===== config.mk =====
export PLATFORM = asap7
export DESIGN_NAME = axi_ar_rr_arbiter
export DESIGN_NICKNAME = d
export VERILOG_FILES = /design/src/rtl/axi_ar_rr_arbiter.sv
export SDC_FILE = /design/constraint.sdc
export NUM_CORES = 1
export LEC_CHECK = 0
export BUFFER_PORTS_ARGS = -buffer_cell BUFx2_ASAP7_75t_R
export CORE_MARGIN = 2
export CORE_UTILIZATION = 52
export CORNER = TC
export CTS_CLUSTER_SIZE = 12
export DETAILED_ROUTE_END_ITERATION = 12
export GPL_TIMING_DRIVEN = 0
export PLACE_DENSITY = 0.88
export SYNTH_ARGS = -nofsm -noshare
export SYNTH_HDL_FRONTEND = slang
export SYNTH_SLANG_ARGS = --single-unit

===== constraint.sdc =====
# times in ps, capacitances in fF
create_clock -name clk -period 865 [get_ports clk]
set_input_delay 129.75 -clock clk [delete_from_list [all_inputs] [get_ports clk]]
set_output_delay 129.75 -clock clk [all_outputs]
set_load 5 [all_outputs]

===== src/rtl/axi_ar_rr_arbiter.sv =====
// Read-address arbiter for one downstream slave port of the AXI crossbar.
// It picks one request per grant from NUM_M upstream masters using round-robin.
// Permitted requests go to the slave through a registered AR slice.
// Denied requests go to the virtual error slave.
// It limits the number of outstanding reads and prefixes ARID with the source index.
//
// Ports:
//   clk, rst_n                     clock, async active-low reset
//   s_ar_*  / s_ar_valid           packed per-master AR requests (master i in slice i)
//   s_ar_ready                     one-hot/zero accept, combinational in the capture cycle
//   region_read_en                 per-master read permission for this slave
//   m_ar_* / m_ar_valid/m_ar_ready forwarded AR channel, m_ar_id = {src_idx, ARID}
//   err_valid/err_id/err_len/err_ready  denied request to the virtual error slave
//   r_done                         pulse when the last beat of one read completes
//   outst_cnt                      outstanding read count (debug)
module axi_ar_rr_arbiter #(
    parameter int unsigned NUM_M     = 3,
    parameter int unsigned ADDR_W    = 14,
    parameter int unsigned ID_W      = 4,
    parameter int unsigned IDX_W     = 2,
    parameter int unsigned MAX_OUTST = 4
) (
    input  logic                    clk,
    input  logic                    rst_n,
    input  logic [NUM_M*ADDR_W-1:0] s_ar_addr,
    input  logic [NUM_M*8-1:0]      s_ar_len,
    input  logic [NUM_M*3-1:0]      s_ar_size,
    input  logic [NUM_M*2-1:0]      s_ar_burst,
    input  logic [NUM_M*ID_W-1:0]   s_ar_id,
    input  logic [NUM_M-1:0]        s_ar_valid,
    output logic [NUM_M-1:0]        s_ar_ready,
    input  logic [NUM_M-1:0]        region_read_en,
    output logic [ADDR_W-1:0]       m_ar_addr,
    output logic [7:0]              m_ar_len,
    output logic [2:0]              m_ar_size,
    output logic [1:0]              m_ar_burst,
    output logic [IDX_W+ID_W-1:0]   m_ar_id,
    output logic                    m_ar_valid,
    input  logic                    m_ar_ready,
    output logic                    err_valid,
    output logic [IDX_W+ID_W-1:0]   err_id,
    output logic [7:0]              err_len,
    input  logic                    err_ready,
    input  logic                    r_done,
    output logic [3:0]              outst_cnt
);

    localparam int unsigned OID_W = IDX_W + ID_W;
    localparam int unsigned SEL_W = (NUM_M > 1) ? $clog2(NUM_M) : 1;
    localparam int unsigned CNT_W = 4;

    typedef enum logic [1:0] {
        IDLE = 2'd0,
        FWD  = 2'd1,
        ERR  = 2'd2
    } state_t;

    state_t             state_q, state_d;
    logic [IDX_W-1:0]   rr_ptr, ptr_d, src_idx, next_ptr;
    logic [ADDR_W-1:0]  addr_q;
    logic [7:0]         len_q;
    logic [2:0]         size_q;
    logic [1:0]         burst_q;
    logic [OID_W-1:0]   id_q;
    logic [CNT_W-1:0]   outst_q;

    logic [NUM_M-1:0]   elig;
    logic               cnt_room;
    logic               found;
    logic [SEL_W-1:0]   win;
    int unsigned        cand;
    logic               capture;
    logic               cnt_inc, cnt_dec;

    // A denied request never waits for the outstanding limit.
    assign cnt_room = (outst_q < CNT_W'(MAX_OUTST));
    assign elig     = s_ar_valid & (~region_read_en | {NUM_M{cnt_room}});

    // The pointer advances past the master whose request just completed.
    assign src_idx  = id_q[OID_W-1 -: IDX_W];
    assign next_ptr = (src_idx == IDX_W'(NUM_M - 1)) ? '0 : src_idx + IDX_W'(1);

    // Round-robin search upward from rr_ptr, wrapping at NUM_M-1.
    always_comb begin
        found = 1'b0;
        win   = '0;
        cand  = 0;
        for (int k = 0; k < NUM_M; k++) begin
            cand = (32'(rr_ptr) + 32'(k)) % NUM_M;
            if (!found && elig[SEL_W'(cand)]) begin
                found = 1'b1;
                win   = SEL_W'(cand);
            end
        end
    end

    // State register
    always_ff @(posedge clk or negedge rst_n) begin
        if (!rst_n) begin
            state_q <= IDLE;
            rr_ptr  <= '0;
        end else begin
            state_q <= state_d;
            rr_ptr  <= ptr_d;
        end
    end

    // Next-state logic and the combinational accept
    always_comb begin
        state_d    = state_q;
        ptr_d      = rr_ptr;
        capture    = 1'b0;
        s_ar_ready = '0;
        case (state_q)
            IDLE: begin
                if (found) begin
                    capture         = 1'b1;
                    s_ar_ready[win] = 1'b1;
                    state_d         = region_read_en[win] ? FWD : ERR;
                end
            end
            FWD: begin
                if (m_ar_ready) begin
                    state_d = IDLE;
                    ptr_d   = next_ptr;
                end
            end
            ERR: begin
                if (err_ready) begin
                    state_d = IDLE;
                    ptr_d   = next_ptr;
                end
            end
            default: state_d = IDLE;
        endcase
    end

    // Output slice. It is loaded only in the capture cycle, so the payload holds until the handshake.
    always_ff @(posedge clk or negedge rst_n) begin
        if (!rst_n) begin
            addr_q  <= '0;
            len_q   <= '0;
            size_q  <= '0;
            burst_q <= '0;
            id_q    <= '0;
        end else if (capture) begin
            addr_q  <= s_ar_addr[win*ADDR_W +: ADDR_W];
            len_q   <= s_ar_len[win*8 +: 8];
            size_q  <= s_ar_size[win*3 +: 3];
            burst_q <= s_ar_burst[win*2 +: 2];
            id_q    <= {IDX_W'(win), s_ar_id[win*ID_W +: ID_W]};
        end
    end

    // Outstanding reads. r_done at zero is ignored.
    assign cnt_inc = (state_q == FWD) && m_ar_ready;
    assign cnt_dec = r_done && (outst_q != '0);

    always_ff @(posedge clk or negedge rst_n) begin
        if (!rst_n) begin
            outst_q <= '0;
        end else begin
            case ({cnt_inc, cnt_dec})
                2'b10:   outst_q <= outst_q + CNT_W'(1);
                2'b01:   outst_q <= outst_q - CNT_W'(1);
                default: outst_q <= outst_q;
            endcase
        end
    end

    assign m_ar_valid = (state_q == FWD);
    assign err_valid  = (state_q == ERR);
    assign m_ar_addr  = addr_q;
    assign m_ar_len   = len_q;
    assign m_ar_size  = size_q;
    assign m_ar_burst = burst_q;
    assign m_ar_id    = id_q;
    assign err_id     = id_q;
    assign err_len    = len_q;
    assign outst_cnt  = outst_q;

endmodule


---- After elaboration in Yosys (flattened, before gate mapping) ----
Cells that the tools add are included.
Widths: inputs -> output; s select.
word-level totals
  flip-flop bits (word level) ............. 41
  latch bits .............................. 0
  memory bits (writable) .................. 0
  memory bits (read-only) ................. 0
  input bits .............................. 104
  output and inout bits ................... 56
  word-level logic and storage cells ...... 83
  memories ................................ 0
cells by class
  add/subtract/negate cells ............... 5
  $mul .................................... 2
  divide/modulo/power cells ............... 3
  magnitude comparators ................... 6
  equality and inequality tests ........... 8
  shifts and indexed selects .............. 5
  muxes and demuxes ....................... 30
  bitwise logic cells ..................... 3
  reductions and logical operators ........ 13
operators by type and width
  operator               count
  $mod 32x2->32 const B  2
  $shiftx 42x7->14       1
  $mod 2x2->32 const B   1
  $shiftx 24x6->8        1
  $mux 2                 10
  $lt 2x3->1 const B     4
  $shiftx 12x5->4        1
  $mux 1                 10
  $shiftx 9x5->3         1
  $bmux 1 s2             4
  $pmux 4 s2             1
  $eq 2x2->1 const B     3
  $mux 3                 2
  $pmux 2 s3             1
  $reduce_and 3->1       2
  $shiftx 6x4->2         1
  $logic_and 1x1->1      5
  $mul 2x3->5 const B    1
  $add 4x1->4 const B    1
  $eq 2x1->1 const B     2
  $lt 4x3->1 const B     1
  $mul 2x2->4 const B    1
  $ne 2x1->1 const B     2
  $pmux 2 s2             1
  14 further kinds       16

---- Logic depth before layout (Yosys ltp) ----
  word-level depth ........................ 18
  mapped depth ............................ 7
  mapped depth without buffers ............ 6

---- Worst setup path before layout ----
OpenSTA, ideal clock, no wires.
  kind .................................... input to output
  start point ............................. input s_ar_valid[2]
  end point ............................... output s_ar_ready[0]
  arrival time ............................ 288.0 ps
  required time ........................... 735.2 ps
  path slack .............................. 447.3 ps
  stages .................................. 6
  cell sequence ........................... INVx1 AO21x2 OA22x2 NAND2x2 BUFx6f AND3x1
between the ends
  longest elaborated chain between the ends .. 16
ends and longest elaborated chain
  what                                                                   line  RTL
  from (decl)                                                            30    input logic [NUM_M-1:0] s_ar_valid,
  $and 3x3->3 *                                                          77    assign elig = s_ar_valid & (~region_read_en | {NUM_M{cnt_room}});
  $bmux 1 s2                                                             90    if (!found && elig[SEL_W'(cand)]) begin
  $mux 1 (implied by the code)                                           90
  $mux 1                                                                 90
  $logic_not 1->1                                                        90
  $logic_and 1x1->1                                                      90
  $mux 1                                                                 90
  $logic_not 1->1                                                        90
  $logic_and 1x1->1                                                      90
  $mux 2                                                                 90
  $lt 2x3->1 (implied by the code) / $ge 2x1->1 (equally long branches)  118   s_ar_ready[win] = 1'b1;
  $logic_and 1x1->1 (implied by the code)                                118
  $mux 1 (implied by the code)                                           118
  $demux 1 s2                                                            118
  $mux 3 *                                                               116   if (found) begin
  $mux 3 *                                                               114   case (state_q)
  to (decl)                                                              31    output logic [NUM_M-1:0] s_ar_ready,
Every way passes the cells marked *; elsewhere a longest branch is shown, timed or not. The select of a mux whose other input is x is not followed.

---- Worst setup path in the final report ----
  start point ............................. register outst_q[2] (netlist: outst_cnt[2])
  end point ............................... output s_ar_ready[0]
between the ends
  longest elaborated chain between the ends .. 18
ends and longest elaborated chain
  what                                                                   line  RTL
  from (decl)                                                            65    logic [CNT_W-1:0] outst_q;
  from (signal assigned)                                                 164   2'b10: outst_q <= outst_q + CNT_W'(1);
  from (signal assigned)                                                 165   2'b01: outst_q <= outst_q - CNT_W'(1);
  from (signal assigned)                                                 166   default: outst_q <= outst_q;
  $lt 4x3->1 *                                                           76    assign cnt_room = (outst_q < CNT_W'(MAX_OUTST));
  $or 3x3->3 *                                                           77
  $and 3x3->3 *                                                          77
  $bmux 1 s2                                                             90
  $mux 1 (implied by the code)                                           90
  $mux 1                                                                 90
  $logic_not 1->1                                                        90
  $logic_and 1x1->1                                                      90
  [... 2 more ...]                                                       n/a
  $logic_and 1x1->1                                                      90
  $mux 2                                                                 90
  $lt 2x3->1 (implied by the code) / $ge 2x1->1 (equally long branches)  118
  $logic_and 1x1->1 (implied by the code)                                118
  $mux 1 (implied by the code)                                           118
  $demux 1 s2                                                            118
  $mux 3 *                                                               116
  $mux 3 *                                                               114
Marks and branches as above.

==> qor.csv <==
stage,metric,value,unit
clock_network,post-cts sizing count,0,
finish,fraction of layout cells with a size suffix above 1,55.4,%
place,placed cell area,57.2,um^2
timing,fin crit period,485,ps
route,M2 WL,374,um
timing,max_slew headroom,44.6,%
floorplanning,core area,77.0,um^2
yosys,Avg Synthesized Cell Area,0.137,um^2
floorplanning,Die Y,13.0,um
place,HPWL Detailed,1120,um
finish,NumNets Final,617,
clock_network,CTS buffer count,5,
floorplanning,Die X-Extent,13.0,um
finish,ant diodes,0,
job,Max-cap violations,0,
clock_network,Sink Count,41,
setup_path,CP Capture Type,output pin,
clock_network,postcts setup bufs,0,
route,final antenna-violating net count,0,
global_route,number of global-route vias before repair,3754,
yosys,post-synthesis cell type count,32,
route,M4 Wirelength,246,um
finish,Finished Core Util,75.2,%
clock_network,maximum root-to-sink buffer count,2,
timing,Fmax,2060,MHz
route,drc violations,0,
yosys,Yosys top cell area share,37.0,%
timing,setup TNS,0,ps
clock_network,"CTS clk-pin slew, worst paths",39,ps
setup_path,worst-case reg-to-reg path depth,7,
clock_network,root buf cell,BUFx2,
place,Placer Congestion,0.585,
yosys,Cells after Synth,307,
timing,Least-Margin Pin Slew,177,ps
floorplanning,Die Footprint,169,um^2
finish,Final Cell Area,57.9,um^2
worst_hold_path,Worst Hold Class,register to register,
global_route,GRT Resource Usage Total,9.30,%
yosys,Commonest cells post-synth,"46 x INVx1, 41 x DFFASRHQNx1, 33 x BUFx2",
yosys,Synth area leaders,"DFFASRHQNx1 37%, AO221x1 9.7%, AO22x2 9.4%, OA21x2 7.0%, AND4x1 6.8%",
timing,RSZ-0062 raised after global routing,false,
global_route,first-pass GRT wire length,1960,um
route,DR WL/cell,2.36,um
route,WL M3,564,um
clock_network,CTS tree,done,
setup_path,WS Path Type,register to output pin,
finish,area grow syn2layout,37.8,%
power,Lkg Pwr,0.0395,uW
run_status,status,completed,
route,Initial DRT Pass Iterations,4,
timing,endpoints failing setup,0,
setup_path,CP startpoint kind,register,
clock_network,clock latency on the worst-skew pair,55,ps
yosys,most common cell in the netlist,INVx1,
finish,FILL cells,428,
setup_path,WP data required,735,ps
setup_path,CP Data Arrival Time,355,ps
yosys,Synth Flop Type,DFFASRHQNx1,
global_route,pin count of the biggest net entering global routing,42,
timing,Final Hold Viols,0,
setup_path,crit-path max FO,10,
worst_hold_path,cell depth of the worst hold path,2,
setup_path,R2R setup slack,534,ps
floorplanning,Initial Utilization,54.6,%
route,vias per cell,6.95,
yosys,synthesis warning total,1,
clock_network,H-tree lvl count,2,
floorplanning,num rows,32,
power,pwr dens,7950,mW/mm^2
power,maximum VDD drop,1.97,mV
global_route,grt ovf,0,
floorplanning,io pins,160,
yosys,"FFs w/ async S/R, synth",100,%
power,Design Power,460,uW
clock_network,CTS Hold Bufs,0,
place,port bufs,159,
yosys,#FFs+latches synth,41,
route,DRT iter0 DRCs,162,
yosys,leading area contributor after synthesis,DFFASRHQNx1,
route,WL final,1360,um
timing,Final period util,56.0,%
timing,Slew Limit Fails,0,
timing,Clock Skew,5.14,ps
yosys,"Cell Area, Synth",42.0,um^2
route,via count,4018,
yosys,sequential element share of the synthesized area,37.0,%
==> cell type report <==
| class | instances | area (um^2) | area share, % |
|---|---|---|---|
| buffer | 42 | 3.34 | 5.77 |
| clock buffer | 7 | 0.612 | 1.06 |
| clock inverter | 1 | 0.0729 | 0.126 |
| inverter | 46 | 2.01 | 3.48 |
| multi-input combinational | 177 | 21.1 | 36.4 |
| sequential | 41 | 15.5 | 26.8 |
| tap | 64 | 1.87 | 3.22 |
| tie | 41 | 1.79 | 3.10 |
| timing repair buffer | 159 | 11.6 | 20.0 |
==> cells by family after synthesis <==
family	share of synthesized area, %
DFF	37.0
and+or+nand+nor	13.9
xor gates and xnor gates	1.91
other	0.104
buffers and inverters	12.7
AOI/OAI and AO/OA	34.4
==> path summary, 6_finish.rpt <==
path                                     startpoint                        to
min in group asynchronous                     rst_n  outst_cnt[1]$_DFFE_PN0P_
hold reg to reg            m_ar_addr[8]$_DFFE_PN0P_  m_ar_addr[8]$_DFFE_PN0P_
setup / recovery           outst_cnt[2]$_DFFE_PN0P_             s_ar_ready[0]
setup reg to reg           outst_cnt[2]$_DFFE_PN0P_  m_ar_addr[1]$_DFFE_PN0P_
hold / removal             m_ar_addr[8]$_DFFE_PN0P_  m_ar_addr[8]$_DFFE_PN0P_
max in group asynchronous                     rst_n    err_len[0]$_DFFE_PN0P_
==> through the flow <==
step	setup slack [ps]	cells	hold WS, ps
after floorplan	447	347	65.3
after global placement	407	570	68.3
after detailed placement	403	570	70.5
after CTS	382	578	68.1
after global routing	367	578	70.0
final	380	578	68.5
==> state kept, by name, indices dropped and copies added, names as in the netlist <==
register,count
m_ar_size,3
err_id,6
rr_ptr,2
err_len,8
outst_cnt,4
m_ar_addr,14
m_ar_burst,2
state_q,2
==> metal layers <==
layer / global-route usage, % / part of all wire, %
M7: 0 / 0
M6: 0 / 0
M4: 5.19 / 18
M5: 7.02 / 13
M3: 16.2 / 41
M2: 18.0 / 27
==> power breakdown <==
group / leakage [uW] / internal (uW) / switching, uW
sequential: 0.00703 / 96.5 / 15.0
combinational: 0.0318 / 142 / 177
clock: 0.000725 / 11.4 / 19.0
==> cell usage in the layout, fill, tap and decap left out, types with 4 or more instances in the layout <==
cell / count
BUFx2: 198
INVx1: 46
DFFASRHQNx1: 41
TIEHIx1: 41
OA21x2: 29
AO221x1: 28
AND4x1: 28
AO22x2: 27
AO21x1: 13
AND3x1: 8
BUFx3: 6
NAND2x1: 5
XNOR2x2: 5
NOR2x1: 4
AO222x2: 4
OR3x1: 4
OAI21x1: 4
==> worst max-delay path, cell delays in order (launching register included) <==
cell,delay (ps)
DFFASRHQNx1,88
NAND2x2,25
AO21x2,35
OA22x2,38
NAND2x2,29
BUFx6f,27
AND3x1,25
BUFx2,28
No activity file was read; power rests on OpenSTA's default activity.
